### config.mk
export PLATFORM = asap7
export DESIGN_NAME = hazard_stall_ctrl
export DESIGN_NICKNAME = d
export VERILOG_FILES = /design/src/rtl/hazard_stall_ctrl_pkg.sv /design/src/rtl/hazard_stall_ctrl_sat_counter.sv /design/src/rtl/hazard_stall_ctrl.sv
export SDC_FILE = /design/constraint.sdc
export NUM_CORES = 1
export LEC_CHECK = 0
export ABC_CLOCK_PERIOD_IN_PS = 520
export BUFFER_PORTS_ARGS = -buffer_cell BUFx4_ASAP7_75t_R
export CAP_MARGIN = 40
export CORE_ASPECT_RATIO = 0.7
export CORE_UTILIZATION = 55
export CORNER = TC
export CTS_BUF_LIST = BUFx4_ASAP7_75t_R BUFx8_ASAP7_75t_R BUFx16f_ASAP7_75t_R
export CTS_CLUSTER_SIZE = 28
export DETAILED_ROUTE_END_ITERATION = 6
export GPL_TIMING_DRIVEN = 0
export PLACE_DENSITY = 0.86
export SLEW_MARGIN = 15
export SYNTH_ARGS = -nofsm -noshare
export SYNTH_HDL_FRONTEND = slang
export SYNTH_SLANG_ARGS = --single-unit
### constraint.sdc
# times in ps, capacitances in fF
create_clock -name clk -period 520 [get_ports clk]
set_input_delay 52 -clock clk [delete_from_list [all_inputs] [get_ports clk]]
set_output_delay 52 -clock clk [all_outputs]
set_load 1 [all_outputs]
### src/rtl/hazard_stall_ctrl_pkg.sv
// Shared pipeline definitions for the hazard/stall controller and the ID-stage decoder that feeds it.
package hazard_stall_ctrl_pkg;

    localparam int unsigned REG_W = 5;
    localparam logic [REG_W-1:0] REG_ZERO = '0;

    localparam logic [5:0] OP_SPECIAL  = 6'h00;
    localparam logic [5:0] FUNCT_MFHI  = 6'h10;
    localparam logic [5:0] FUNCT_MFLO  = 6'h12;
    localparam logic [5:0] FUNCT_MULT  = 6'h18;
    localparam logic [5:0] FUNCT_MULTU = 6'h19;
    localparam logic [5:0] FUNCT_DIV   = 6'h1a;
    localparam logic [5:0] FUNCT_DIVU  = 6'h1b;

    typedef enum logic [0:0] {
        StRun,
        StMdBusy
    } md_state_e;

    // Decoder helpers: derive muldiv_id / uses_hilo_id from opcode and funct.
    function automatic logic is_muldiv(input logic [5:0] opcode, input logic [5:0] funct);
        return (opcode == OP_SPECIAL) &&
               (funct == FUNCT_MULT || funct == FUNCT_MULTU ||
                funct == FUNCT_DIV  || funct == FUNCT_DIVU);
    endfunction

    function automatic logic is_hilo_read(input logic [5:0] opcode, input logic [5:0] funct);
        return (opcode == OP_SPECIAL) && (funct == FUNCT_MFHI || funct == FUNCT_MFLO);
    endfunction

endpackage

### src/rtl/hazard_stall_ctrl_sat_counter.sv
// Saturating up-counter with synchronous active-low clear; holds at all-ones instead of wrapping.
module sat_counter #(
    parameter int unsigned Width = 16
) (
    input  logic             clk,
    input  logic             rst_n,
    input  logic             inc,
    output logic [Width-1:0] count
);

    logic [Width-1:0] count_q, count_d;

    always_comb begin
        count_d = count_q;
        if (inc && (count_q != '1)) begin
            count_d = count_q + Width'(1);
        end
    end

    always_ff @(posedge clk) begin
        if (!rst_n) begin
            count_q <= '0;
        end else begin
            count_q <= count_d;
        end
    end

    assign count = count_q;

endmodule

### src/rtl/hazard_stall_ctrl.sv
// Stall/flush controller for the 5-stage pipeline: load-use and mul/div interlocks, taken-branch
// flush, and a saturating stall-cycle counter.
module hazard_stall_ctrl
    import hazard_stall_ctrl_pkg::*;
#(
    parameter int unsigned MD_LATENCY = 8,
    parameter int unsigned CNT_W      = 16
) (
    input  logic             clk,
    input  logic             rst_n,
    input  logic [REG_W-1:0] rs_id,
    input  logic [REG_W-1:0] rt_id,
    input  logic             uses_rs_id,
    input  logic             uses_rt_id,
    input  logic             uses_hilo_id,
    input  logic             muldiv_id,
    input  logic             MemRead_ex,
    input  logic             RegWrite_ex,
    input  logic [REG_W-1:0] WriteReg_ex,
    input  logic             muldiv_start_ex,
    input  logic             branch_taken_ex,
    output logic             pc_write,
    output logic             ifid_write,
    output logic             ifid_flush,
    output logic             idex_bubble,
    output logic             md_busy,
    output logic [CNT_W-1:0] stall_cycles
);

    localparam int unsigned MdCntW = $clog2(MD_LATENCY + 1);
    localparam logic [MdCntW-1:0] MdLoad = MdCntW'(MD_LATENCY);

    md_state_e         state_q, state_d;
    logic [MdCntW-1:0] md_cnt_q, md_cnt_d;

    logic load_haz;
    logic md_haz;
    logic stall;
    logic stall_count_en;

    // Register $0 is hardwired, so a load targeting it never creates a real dependency.
    assign load_haz = MemRead_ex && RegWrite_ex && (WriteReg_ex != REG_ZERO) &&
                      ((uses_rs_id && (rs_id == WriteReg_ex)) ||
                       (uses_rt_id && (rt_id == WriteReg_ex)));

    assign md_busy = (state_q == StMdBusy);
    assign md_haz  = md_busy && (uses_hilo_id || muldiv_id);
    assign stall   = load_haz || md_haz;

    always_comb begin
        state_d  = state_q;
        md_cnt_d = md_cnt_q;
        unique case (state_q)
            StRun: begin
                if (muldiv_start_ex) begin
                    state_d  = StMdBusy;
                    md_cnt_d = MdLoad;
                end
            end
            StMdBusy: begin
                if (muldiv_start_ex) begin
                    md_cnt_d = MdLoad;
                end else if (md_cnt_q == MdCntW'(1)) begin
                    state_d  = StRun;
                    md_cnt_d = '0;
                end else begin
                    md_cnt_d = md_cnt_q - MdCntW'(1);
                end
            end
            default: begin
                state_d  = StRun;
                md_cnt_d = '0;
            end
        endcase
    end

    always_ff @(posedge clk) begin
        if (!rst_n) begin
            state_q  <= StRun;
            md_cnt_q <= '0;
        end else begin
            state_q  <= state_d;
            md_cnt_q <= md_cnt_d;
        end
    end

    // A taken branch overrides any stall: the ID instruction is wrong-path and gets squashed.
    always_comb begin
        pc_write       = 1'b1;
        ifid_write     = 1'b1;
        ifid_flush     = 1'b0;
        idex_bubble    = 1'b0;
        stall_count_en = 1'b0;
        if (branch_taken_ex) begin
            ifid_flush  = 1'b1;
            idex_bubble = 1'b1;
        end else if (stall) begin
            pc_write       = 1'b0;
            ifid_write     = 1'b0;
            idex_bubble    = 1'b1;
            stall_count_en = 1'b1;
        end
    end

    sat_counter #(
        .Width (CNT_W)
    ) u_stall_counter (
        .clk   (clk),
        .rst_n (rst_n),
        .inc   (stall_count_en),
        .count (stall_cycles)
    );

endmodule

== Word level (Yosys, flattened, before mapping) ==
Cells that the tools add are included.
Widths: inputs -> output; s select.

* Reductions and logical operators: 11
* Eq/ne operators: 5
* Muxes and demuxes: 14
* Bitwise logic cells: 1
* Add/sub/neg operators: 2

{| class="wikitable"
|+ Operator list
! operator !! number
|-
| $add 16x1->16 const B || 1
|-
| $ne 16x16->1 const B || 1
|-
| $mux 4 || 3
|-
| $eq 5x5->1 || 2
|-
| $mux 1 || 9
|-
| $pmux 4 s2 || 1
|-
| $logic_and 1x1->1 || 7
|-
| $reduce_bool 5->1 || 1
|-
| $eq 4x1->1 const B || 1
|-
| $sub 4x1->4 const B || 1
|-
| $logic_or 1x1->1 || 3
|-
| $ne 2x2->1 const B || 1
|-
| $pmux 1 s2 || 1
|-
| $not 1->1 || 1
|}

* Output and inout port bits: 21
* Input port bits: 25
* Flip-flop bits (word level): 21
* Logic and storage cells: 36

== Logic depth before layout (Yosys ltp) ==
Gate-level depths: netlist of run 1.

* Depth after elaboration: 8
* Mapped depth: 9
* Gate-level depth less buffers: 7

== Cells and area by module ==
From an unflattened synthesis of run 1, not the netlist that was laid out.

* Cell total of the unflattened synthesis: 142
* Area, all modules: 18.312 µm²

{| class="wikitable"
|+ By module, submodules not included
! module !! cells each !! instances !! sequential area each (µm²) !! area an instance (µm²)
|-
| sat_counter || 94 || 1 || 4.666 || 12.058
|-
| hazard_stall_ctrl || 48 || 1 || 1.458 || 6.255
|}

== Least setup slack after synthesis of run 1 ==
OpenSTA, ideal clock, no wires.

* Kind: register to register
* From: reg u_stall_counter.count_q[0], in the netlist u_stall_counter.count[0]
* To: reg u_stall_counter.count_q[7], in the netlist u_stall_counter.count[7]
* Clock period less this slack: 369.2 ps
* Required time: 499.8 ps
* Path buffers: 2
* Setup slack: 150.8 ps
* Library setup time: 20.2 ps
* Arrival time: 349.0 ps
* Cell stages (with the launch flop): 10
* Path through: DFFHQNx1 > OR5x1 > OR5x1 > OR2x2 > OR3x1 > OA211x2 > BUFx6f > BUFx12f > NAND3x2 > AND3x2

* Longest elaborated chain between the ends: 2
* Elaborated cells between the ends (all ways): 3
* Classes of those cells: 1 x add/sub; 1 x eq/ne; 1 x reduce/logical

{| class="wikitable"
|+ RTL lines
! element !! line !! source
|-
| start: declaration || hazard_stall_ctrl_sat_counter.sv:11 || <nowiki>logic [Width-1:0] count_q, count_d;</nowiki>
|-
| start signal: assignment || hazard_stall_ctrl_sat_counter.sv:24 || <nowiki>count_q <= count_d;</nowiki>
|-
| parallel branches: the longest is 2 deep, another holds $add 16x1->16 || n/a ||
|}

Parallel ways; which one is timed is not known.
A chain may end at the register's enable or synchronous reset.

== Worst setup path after layout of run 1 ==
* From: reg u_stall_counter.count_q[0], in the netlist u_stall_counter.count[0]
* To: reg u_stall_counter.count_q[9], in the netlist u_stall_counter.count[9]

Same word-level chain as after synthesis.

==> metrics.md, run 1 <==
| Metric | Value |
|---|---|
| Status | complete, no violations |
| Max Clock Skew | 3.32 ps |
| Setup Fix Bufs, Post-CTS | 0 |
| Crit share post-route | 74.3% |
| Post-cts sizing count | 0 |
| Lkg Pwr | 24.0 nW |
| HPWL Detailed | 300 um |
| Commonest non-fill, non-tap cell in the layout | BUFx4 |
| Fin nets | 221 |
| Post-synthesis sequential area ratio | 34.0% |
| Total Die Area | 60.0 um^2 |
| CTS H-tree lvls | 1 |
| Most frequent cells in the layout | 47 x BUFx4, 24 x INVx1, 21 x DFFHQNx1 |
| Mean Syn Cell Area | 0.122 um^2 |
| Initial DRT Pass Iterations | 4 |
| Post-Route Utilization | 76.4% |
| CTS clock-pin slew for the worst setup and hold paths | 24 ps |
| Port bufs | 44 |
| Final setup margin | 134 ps |
| Slew Limit Fails | 0 |
| Via count | 1380 |
| Fraction of layout cells with a size suffix above 1 | 46.2% |
| Global-route wire length before repair | 595 um |
| CTS tree | built |
| Internal power | 0.0000729 W |
| Setup crit start kind | register |
| Grt total ovfl | 0 |
| Fmax | 2.59 GHz |
| Maxcap violations | 0 |
| Vias in the first global route | 1447 |
| CP max FO | 10 |
| Switching part of the total | 24.1% |
| #FFs+latches synth | 21 |
| CP max stage cell | DFFHQNx1 |
| Die width | 8.84 um |
| Area share of the largest cell type after synthesis | 34.0% |
| Switching power | 0.0000232 W |
| Synth Instances | 147 |
| Final hold violation count | 0 |
| Arrival time worst endpoint | 429 ps |
| Ranking of synthesized cells by area | DFFHQNx1 34%, XNOR2x2 9.8%, AND3x1 6.8% |
| Core area | 31.2 um^2 |
| Power per cell area | 4030 mW/mm^2 |
| Pin count of the biggest net entering global routing | 13 |
| P&R area growth vs syn | 32.5% |
| Clock Sinks | 21 |
| DRT iter0 DRCs | 20 |
| Hold WS | 27.0 ps |
| Peak VDD IR | 1300 uV |
| Crit. End Element | register |
| Clock power frac | 27.0% |
| Syn nets | 172 |
| Worst-Margin Slew | 48.2 ps |
| Die extent in y | 6.79 um |
| GPL Wtd Cong | 0.503 |
| RSZ-0062 raised after global routing | false |
| DRT Wirelength | 352 um |
| DRC Markers | 0 |
| Combinational power share | 21.3% |
| Worst Path Required | 563 ps |
| Worst path cell trace | OR5x1 > OR5x1 > OR2x2 > OR3x1 > OA211x2 > BUFx6f > BUFx6f > NAND2x2 > AND3x2 |
| Cell accounting for the most synthesized area | DFFHQNx1 |
| CTS Buf Count | 3 |
| Io pins | 46 |
| HP Class | in2reg |
| Detail Route Antenna Nets | 0 |
| DR vias/cell | 6.03 |
| Slew HR | 84.9% |
| Seq pwr share | 51.7% |
| Drt wl/cell | 1.54 um |
| GRT Util Overall | 7.71% |
| Mapped Area | 18.0 um^2 |
| FILL cells | 160 |
| Starting density of the core | 57.7% |
| Clock Tree Buf Depth | 2 |
| Period minus WS final | 386 ps |
| Worst skew pair latency | 53 ps |
| Root buf cell | BUFx4 |
| Setup Viol. Count Final | 0 |
| Distinct cells, synth | 23 |
| Yosys warns | 1 |
| Setup WS pre-CTS | 133 ps |
| Antenna cells | 0 |
| FP Rows | 17 |
| Final setup TNS | 0 ps |
| Critical Path Max Stage Delay | 68 ps |
| Critical path class | reg2reg |
| Post-CTS Hold Fix Bufs | 0 |
[worst max-delay path: cells and delay by family, from the launching register on]
family	cells	cell delay, ps
buffers and inverters	2	46
AOI/OAI and AO/OA	1	36
DFF	1	68
and+or+nand+nor	6	223
[Yosys cell counts]
| master | instances |
|---|---|
| AND2x2 | 7 |
| AND3x1 | 14 |
| AND3x2 | 2 |
| AND4x1 | 4 |
| AO21x1 | 13 |
| AOI21x1 | 4 |
| BUFx12f | 1 |
| BUFx2 | 4 |
| BUFx6f | 2 |
| DFFHQNx1 | 21 |
| INVx1 | 24 |
| NAND2x1 | 10 |
| NAND2x2 | 1 |
| NAND3x2 | 1 |
| NOR2x1 | 7 |
| OA211x2 | 6 |
| OA21x2 | 4 |
| OR2x2 | 2 |
| OR3x1 | 4 |
| OR4x1 | 1 |
| OR5x1 | 3 |
| XNOR2x2 | 11 |
| XOR2x2 | 1 |
[registers in the layout, indices dropped and copies added, names as in the netlist]
signal	cells
u_stall_counter.count	16
md_busy	1
md_cnt_q	4
[per-layer routing]
metal | vias to the layer above | wire length, um | GRT usage (%)
M7 | - | 0 | 0
M6 | 0 | 0 | 0
M5 | 0 | 17 | 1.79
M4 | 30 | 34 | 3.74
M3 | 87 | 165 | 15.1
M2 | 686 | 135 | 16.8
M1 | 577 | - | -
[per-stage QoR]
stage / std cells / power, W / cell area (um^2)
CTS: 229 / 0.0000962 / 23.9
detailed placement: 225 / 0.0000722 / 23.5
global placement: 225 / 0.0000719 / 23.5
floorplan: 147 / 0.0000641 / 18.0
global route: 229 / 0.0000981 / 23.9
finish: 229 / 0.0000961 / 23.9
[worst paths after layout]
| path | depth (start not counted) | slack, ps | from | to |
|---|---|---|---|---|
| worst max-delay path | 9 | 134 | u_stall_counter.count[0] | u_stall_counter.count[9] |
| worst min register to register | 1 | 57 | u_stall_counter.count[8] | u_stall_counter.count[8] |
| worst min-delay path | 2 | 27 | rst_n | md_cnt_q[0] |
| worst max register to register | 9 | 134 | u_stall_counter.count[0] | u_stall_counter.count[9] |
[cell families after synthesis]
| logic type | after synthesis | synth area share [%] |
|---|---|---|
| compound gates | 27 | 15.1 |
| simple gates | 56 | 29.7 |
| xor+xnor | 12 | 10.7 |
| buf+inv | 31 | 10.5 |
| flops | 21 | 34.0 |
[power by group through the flow]
stage / Clock, W / Sequential [W] / Combinational [W]
floorplan: 0 / 0.0000515 / 0.0000126
global placement: 0 / 0.0000516 / 0.0000202
detailed placement: 0 / 0.0000517 / 0.0000205
CTS: 0.0000260 / 0.0000497 / 0.0000206
global route: 0.0000271 / 0.0000497 / 0.0000213
finish: 0.0000260 / 0.0000497 / 0.0000205
[area by class of cell]
class	instances	area (um^2)	area share, %
Inverter	24	1.05	4.40
Sequential cell	21	6.12	25.7
Clock buffer	3	0.306	1.28
Timing Repair Buffer	44	4.49	18.8
Tap cell	34	0.991	4.16
Buffer	7	0.846	3.55
Clock inverter	1	0.0583	0.244
Multi-Input combinational cell	95	9.99	41.9
Power figures use the tool's default switching activity.
==> run 2, diff against run 1 <==
--- a/config.mk
+++ b/config.mk
@@ -5,17 +5,17 @@
 export SDC_FILE = /design/constraint.sdc
 export NUM_CORES = 1
 export LEC_CHECK = 0
-export ABC_CLOCK_PERIOD_IN_PS = 520
+export ABC_CLOCK_PERIOD_IN_PS = 330
 export BUFFER_PORTS_ARGS = -buffer_cell BUFx4_ASAP7_75t_R
 export CAP_MARGIN = 40
 export CORE_ASPECT_RATIO = 0.7
-export CORE_UTILIZATION = 55
+export CORE_UTILIZATION = 46
 export CORNER = TC
 export CTS_BUF_LIST = BUFx4_ASAP7_75t_R BUFx8_ASAP7_75t_R BUFx16f_ASAP7_75t_R
 export CTS_CLUSTER_SIZE = 28
 export DETAILED_ROUTE_END_ITERATION = 6
 export GPL_TIMING_DRIVEN = 0
-export PLACE_DENSITY = 0.86
+export PLACE_DENSITY = 0.77
 export SLEW_MARGIN = 15
 export SYNTH_ARGS = -nofsm -noshare
 export SYNTH_HDL_FRONTEND = slang
==> constraint.sdc (replaced) <==
# times in ps, capacitances in fF
create_clock -name clk -period 330 [get_ports clk]
set_input_delay 33 -clock clk [delete_from_list [all_inputs] [get_ports clk]]
set_output_delay 33 -clock clk [all_outputs]
set_load 1 [all_outputs]
==> metrics.md, run 2 (synthesized netlist as in run 1, its figures left out) <==
| Metric | Value |
|---|---|
| Status | finished, violations left |
| Violated checks | negative setup slack |
| Area of the multi-input gates | 10.0 um^2 (+0.58%) |
| CTS tree | built |
| P&R area growth vs syn | 36.3% |
| Clock Tree Buf Depth | 2 (unchanged) |
| Setup crit start kind | register |
| Core area | 38.0 um^2 (+22%) |
| Worst-Margin Slew | 43.1 ps (-5.14 ps) |
| Most frequent cells in the layout | 48 x BUFx4, 24 x INVx1, 21 x DFFHQNx1 |
| CP Launch Point | u_stall_counter.count[1] |
| CTS Buf Count | 3 (unchanged) |
| Vias in the first global route | 1403 (-3.0%) |
| Via count | 1415 (+2.5%) |
| DRC Markers | 0 (unchanged) |
| Max FFs per register | 16 (unchanged) |
| Maxcap violations | 0 (unchanged) |
| Post-Place Cells | 229 (+1.8%) |
| CP delay by family, top | simple AND/OR/NAND/NOR gates |
| Fmax | 2.87 GHz (+11%) |
| Total Die Area | 68.6 um^2 (+14%) |
| DRT iter0 DRCs | 16 (-20%) |
| Hold WS | 10.0 ps (-17.0 ps) |
| Critical Path Max Stage Delay | 55 ps (-13 ps) |
| Worst skew pair latency | 53 ps (about the same) |
| Slew HR | 86.5% (+1.6 points) |
| Fin cells | 239 (+4.4%) |
| GPL Wtd Cong | 0.511 (+1.7%) |
| FILL cells | 209 (+31%) |
| Die width | 9.48 um (+7.2%) |
| DRT Wirelength | 368 um (+4.5%) |
| FP Rows | 19 (+2) |
| Port bufs | 44 (unchanged) |
| Pin count of the biggest net entering global routing | 12 (-1) |
| Period minus WS final | 348 ps (-38.1 ps) |
| Post-CTS Hold Fix Bufs | 0 (unchanged) |
| Critical path class | reg2reg |
| CTS clock-pin slew for the worst setup and hold paths | 24 ps (about the same) |
| Crit share post-route | 105% (+31 points) |
| DR vias/cell | 5.92 (-1.8%) |
| HPWL Detailed | 293 um (-2.4%) |
| Fraction of layout cells with a size suffix above 1 | 48.3% (+2.1 points) |
| Clock Sinks | 21 (unchanged) |
| Reg2Reg Launch Point | u_stall_counter.count[1] |
| Crit-path most repeated cell | OR5x1 |
| Starting density of the core | 47.4% (-10 points) |
| Final setup margin | -18.1 ps (-152 ps) |
| Grt total ovfl | 0 (unchanged) |
| Antenna cells | 0 (unchanged) |
| CP max stage cell | DFFHQNx1 |
| Peak VDD IR | 1850 uV (+43%) |
| Commonest non-fill, non-tap cell in the layout | BUFx4 |
| Worst Path Required | 372 ps (-191 ps) |
| Hold wc startpoint | rst_n |
| Detail Route Antenna Nets | 0 (unchanged) |
| Lkg Pwr | 25.1 nW (+4.7%) |
| Io pins | 46 (unchanged) |
| Max Clock Skew | 2.55 ps (-0.769 ps) |
| Fin nets | 227 (+2.7%) |
| Die extent in y | 7.23 um (+6.6%) |
| Final hold violation count | 0 (unchanged) |
| Buffers plus inverters on the worst setup path | 1 (-1) |
| Power per cell area | 6380 mW/mm^2 (+58%) |
| Slew Limit Fails | 0 (unchanged) |
| Initial DRT Pass Iterations | 2 (-2) |
| CP max FO | 10 (unchanged) |
| CTS H-tree lvls | 1 (unchanged) |
| Reg area | 6.12 um^2 (unchanged) |
| Crit. End Element | register |
| Setup Viol. Count Final | 15 (+15) |
| Total power draw | 0.000157 W (+63%) |
| Worst path cell trace | OR5x1 > OR5x1 > OR2x2 > OR3x1 > OA211x2 > BUFx12f > NAND3x2 > AND3x2 |
| Root buf cell | BUFx4 |
| Global-route wire length before repair | 592 um (-0.50%) |
| HP Class | in2reg |
| RSZ-0062 raised after global routing | true |
| GRT Util Overall | 6.84% (-0.86 points) |
| Drt wl/cell | 1.54 um (+0.17%) |
| Arrival time worst endpoint | 390 ps (-39 ps) |
[run 2: worst register-to-register path, delay by kind of cell, from the launching register on]
family	cells	stage delay, ps
simple gates	6	207
flops	1	55
compound gates	1	47
buf+inv	1	28
[run 2: path summary, 6_finish.rpt]
check	endpoint	slack (ps)	depth (start not counted)
max	u_stall_counter.count[7]	-18	8
min	u_stall_counter.count[11]	10	2
max reg2reg	u_stall_counter.count[7]	-18	8
min reg2reg	u_stall_counter.count[8]	57	1
[run 2: layout make-up]
type	count	area share (%)
Multi-Input combinational cell	95	40.9
Sequential cell	21	25.0
Timing Repair Buffer	51	20.8
Tap cell	38	4.52
Inverter	24	4.28
Buffer	6	2.85
Clock buffer	4	1.66
[run 2: what timing repair did]
| item | in CTS | in global routing |
|---|---|---|
| setup buffers | 5 | 2 |
| setup endpoints to repair | 15 | 15 |
| pin swaps | 4 | 3 |
| resized for setup | 1 | 0 |
[run 2: metal layers]
metal | track usage, % | wire (um)
M2 | 15.1 | 144
M3 | 12.5 | 163
M4 | 3.06 | 33
M5 | 3.02 | 27
M6 | 0 | 0
M7 | 0 | 0
[run 2: stage by stage]
step           utilization, %  worst slack [ps]  area, um^2  TNS [ps]
3_3_place_gp             62.2             -48.1        23.6      -610
4_1_cts                  64.2             -25.2        24.4      -254
6_report                 64.7             -18.1        24.5      -163
3_5_place_dp             62.2             -51.7        23.6      -652
5_1_grt                  64.7             -24.9        24.5      -260
2_1_floorplan               -             -33.5        18.0      -383
[run 2: power breakdown]
group	internal [W]	switching [W]	leakage (nW)
registers	0.0000767	0.00000126	4.63
logic	0.0000213	0.0000119	20.0
clock network	0.0000219	0.0000236	0.477
total	0.000120	0.0000368	25.1
==> run 3, diff against run 2 <==
--- a/config.mk
+++ b/config.mk
@@ -8,7 +8,7 @@
 export ABC_CLOCK_PERIOD_IN_PS = 330
 export BUFFER_PORTS_ARGS = -buffer_cell BUFx4_ASAP7_75t_R
 export CAP_MARGIN = 40
-export CORE_ASPECT_RATIO = 0.7
+export CORE_ASPECT_RATIO = 2
 export CORE_UTILIZATION = 46
 export CORNER = TC
 export CTS_BUF_LIST = BUFx4_ASAP7_75t_R BUFx8_ASAP7_75t_R BUFx16f_ASAP7_75t_R
==> metrics.md, run 3 (synthesized netlist as in run 1, its figures left out) <==
| Metric | Value |
|---|---|
| Final hold violation count | 0 (unchanged) |
| CTS Buf Count | 3 (unchanged) |
| Setup Viol. Count Final | 13 (-2) |
| Hold wc startpoint | rst_n |
| Slew HR | 86.4% (-0.15 points) |
| Via count | 1424 (+0.64%) |
| Post-Route Utilization | 66.6% (+1.9 points) |
| Post-CTS Hold Fix Bufs | 0 (unchanged) |
| Clock power frac | 27.0% (-2.0 points) |
| Total power draw | 0.000152 W (-2.9%) |
| Worst reg2reg path depth | 8 (unchanged) |
| Seq pwr share | 51.2% (+1.4 points) |
| CP max stage cell | DFFHQNx1 |
| HPWL Detailed | 317 um (+8.2%) |
| Io pins | 46 (unchanged) |
| CP max FO | 10 (unchanged) |
| Routed M4 length | 32 um (-3.0%) |
| M2 Wirelength | 107 um (-26%) |
| CTS clock-pin slew for the worst setup and hold paths | 23 ps (about the same) |
| Crit-path most repeated cell | OR5x1 |
| Maxcap violations | 0 (unchanged) |
| Combinational power share | 21.8% (+0.6 points) |
| Worst skew pair latency | 53 ps (about the same) |
| Antenna cells | 0 (unchanged) |
| Grt total ovfl | 0 (unchanged) |
| Max FFs per register | 16 (unchanged) |
| Drt wl/cell | 1.43 um (-7.0%) |
| DRC Markers | 0 (unchanged) |
| Initial DRT Pass Iterations | 2 (unchanged) |
| Die width | 6.42 um (-32%) |
| Reg2reg setup slack | -13 ps (+6 ps) |
| Crit share post-route | 104% (-1.7 points) |
| Fraction of layout cells with a size suffix above 1 | 48.0% (-0.26 points) |
| Final setup margin | -12.6 ps (+5.52 ps) |
| Commonest non-fill, non-tap cell in the layout | BUFx4 |
| Period minus WS final | 343 ps (-5.52 ps) |
| Reg2Reg Launch Point | u_stall_counter.count[4] |
| CTS tree | built |
| Global-route wire length before repair | 632 um (+6.8%) |
| Starting density of the core | 47.6% (+0.20 points) |
| Status | finished, violations left |
| Setup WS pre-CTS | -49.6 ps (+2.15 ps) |
| Internal power | 0.000115 W (-3.8%) |
| DRT Wirelength | 378 um (+2.7%) |
| Slew Limit Fails | 0 (unchanged) |
| Most frequent cells in the layout | 47 x BUFx4, 24 x INVx1, 21 x DFFHQNx1 |
| End of the worst register-to-register path | u_stall_counter.count[7] |
| Port bufs | 44 (unchanged) |
| GRT Util Overall | 6.92% (+0.076 points) |
| Fin nets | 226 (-0.44%) |
| DR vias/cell | 5.39 (-8.9%) |
| End of the critical path | u_stall_counter.count[7] |
| M3 wire length | 205 um (+26%) |
| Hold WS | 8.56 ps (-1.44 ps) |
| DRT iter0 DRCs | 36 (+20) |
| RSZ-0062 raised after global routing | true |
| P&R area growth vs syn | 39.8% |
| Setup crit start kind | register |
| Vias in the first global route | 1537 (+9.6%) |
| Detail Route Antenna Nets | 0 (unchanged) |
| Worst-Margin Slew | 43.6 ps (+0.485 ps) |
| Critical path class | reg2reg |
| CP Launch Point | u_stall_counter.count[4] |
| GPL Wtd Cong | 0.563 (+10%) |
| Peak VDD IR | 2530 uV (+37%) |
| Violated checks | negative setup slack |
| Power per cell area | 6040 mW/mm^2 (-5.3%) |
| Pin count of the biggest net entering global routing | 13 (+1) |
| Root buf cell | BUFx4 |
| Die extent in y | 10.8 um (+50%) |
| Fmax | 2.92 GHz (+1.6%) |
| Critical Path Max Stage Delay | 56 ps (about the same) |
| Total Die Area | 69.7 um^2 (+1.6%) |
| HP Class | in2reg |
| Arrival time worst endpoint | 384 ps (-5 ps) |
| Max Clock Skew | 3.27 ps (+0.726 ps) |
| Crit. End Element | register |
| Switching power | 0.0000368 W (+0.17%) |
| Clock Tree Buf Depth | 2 (unchanged) |
| FP Rows | 32 (+13) |
| Lkg Pwr | 24.9 nW (-1.1%) |
| Worst path cell trace | OR5x1 > OR5x1 > OR2x2 > OR3x1 > OA211x2 > BUFx12f > NAND3x2 > AND3x2 |
| Core area | 37.8 um^2 (-0.42%) |
| CTS H-tree lvls | 1 (unchanged) |
| Worst Path Required | 372 ps (about the same) |
| Clock Sinks | 21 (unchanged) |
| Switching part of the total | 24.2% (+0.73 points) |
## run 3: cell count changes in the layout (fill, tap and decap cells not counted), sizes merged
cell / previous run / this run
BUF: 61 / 59
INV: 24 / 25
## run 3: worst max-delay path: cells and delay by family, from the launching register on
kind | cells | cell delay, ps
AOI/OAI and AO/OA | 1 | 45
buffers and inverters | 1 | 26
DFF | 1 | 56
and+or+nand+nor | 6 | 202
## run 3: repair_timing
action / 4_1_cts / 5_1_grt
pin swaps: 4 / 2
setup buffers: 5 / 1
resized for setup: 0 / 1
setup endpoints to repair: 15 / 15
## run 3: stage by stage
| step | cell area (um^2) | TNS (ps) | instances |
|---|---|---|---|
| finish | 25.2 | -72.2 | 264 |
| global route | 25.2 | -181 | 264 |
| CTS | 25.0 | -137 | 263 |
| detailed placement | 24.4 | -620 | 255 |
| global placement | 24.4 | -628 | 255 |
| floorplan | 18.0 | -383 | 147 |
## run 3: worst min-delay path by stage
stage,end,depth (start not counted)
floorplan,md_cnt_q[3],1
global placement,u_stall_counter.count[10],1
detailed placement,u_stall_counter.count[10],1
CTS,u_stall_counter.count[11],2
global route,md_cnt_q[3],2
finish,u_stall_counter.count[11],2
## run 3: area by class of cell
type / count / area [um^2]
Sequential cell: 21 / 6.12
Inverter: 24 / 1.05
Clock buffer: 3 / 0.306
Multi-Input combinational cell: 95 / 10.0
Timing Repair Buffer: 50 / 5.02
Clock inverter: 1 / 0.0583
Buffer: 6 / 0.700
Fill cell: 234 / 12.6
Tap cell: 64 / 1.87
## run 3: routing by layer
| metal | vias to the layer above | part of all wire (%) | global-route usage, % |
|---|---|---|---|
| M7 | - | 0 | 0 |
| M4 | 32 | 8.5 | 3.53 |
| M6 | 0 | 0 | 0 |
| M2 | 741 | 28 | 10.6 |
| M1 | 587 | - | - |
| M5 | 0 | 8.5 | 4.44 |
| M3 | 64 | 54 | 15.0 |
## run 3: power groups by stage
stage	sequential [W]	clock, W	combinational, W
floorplan	0.0000812	0	0.0000198
global placement	0.0000814	0	0.0000320
detailed placement	0.0000814	0	0.0000323
CTS	0.0000779	0.0000415	0.0000332
global route	0.0000780	0.0000433	0.0000345
finish	0.0000779	0.0000411	0.0000331
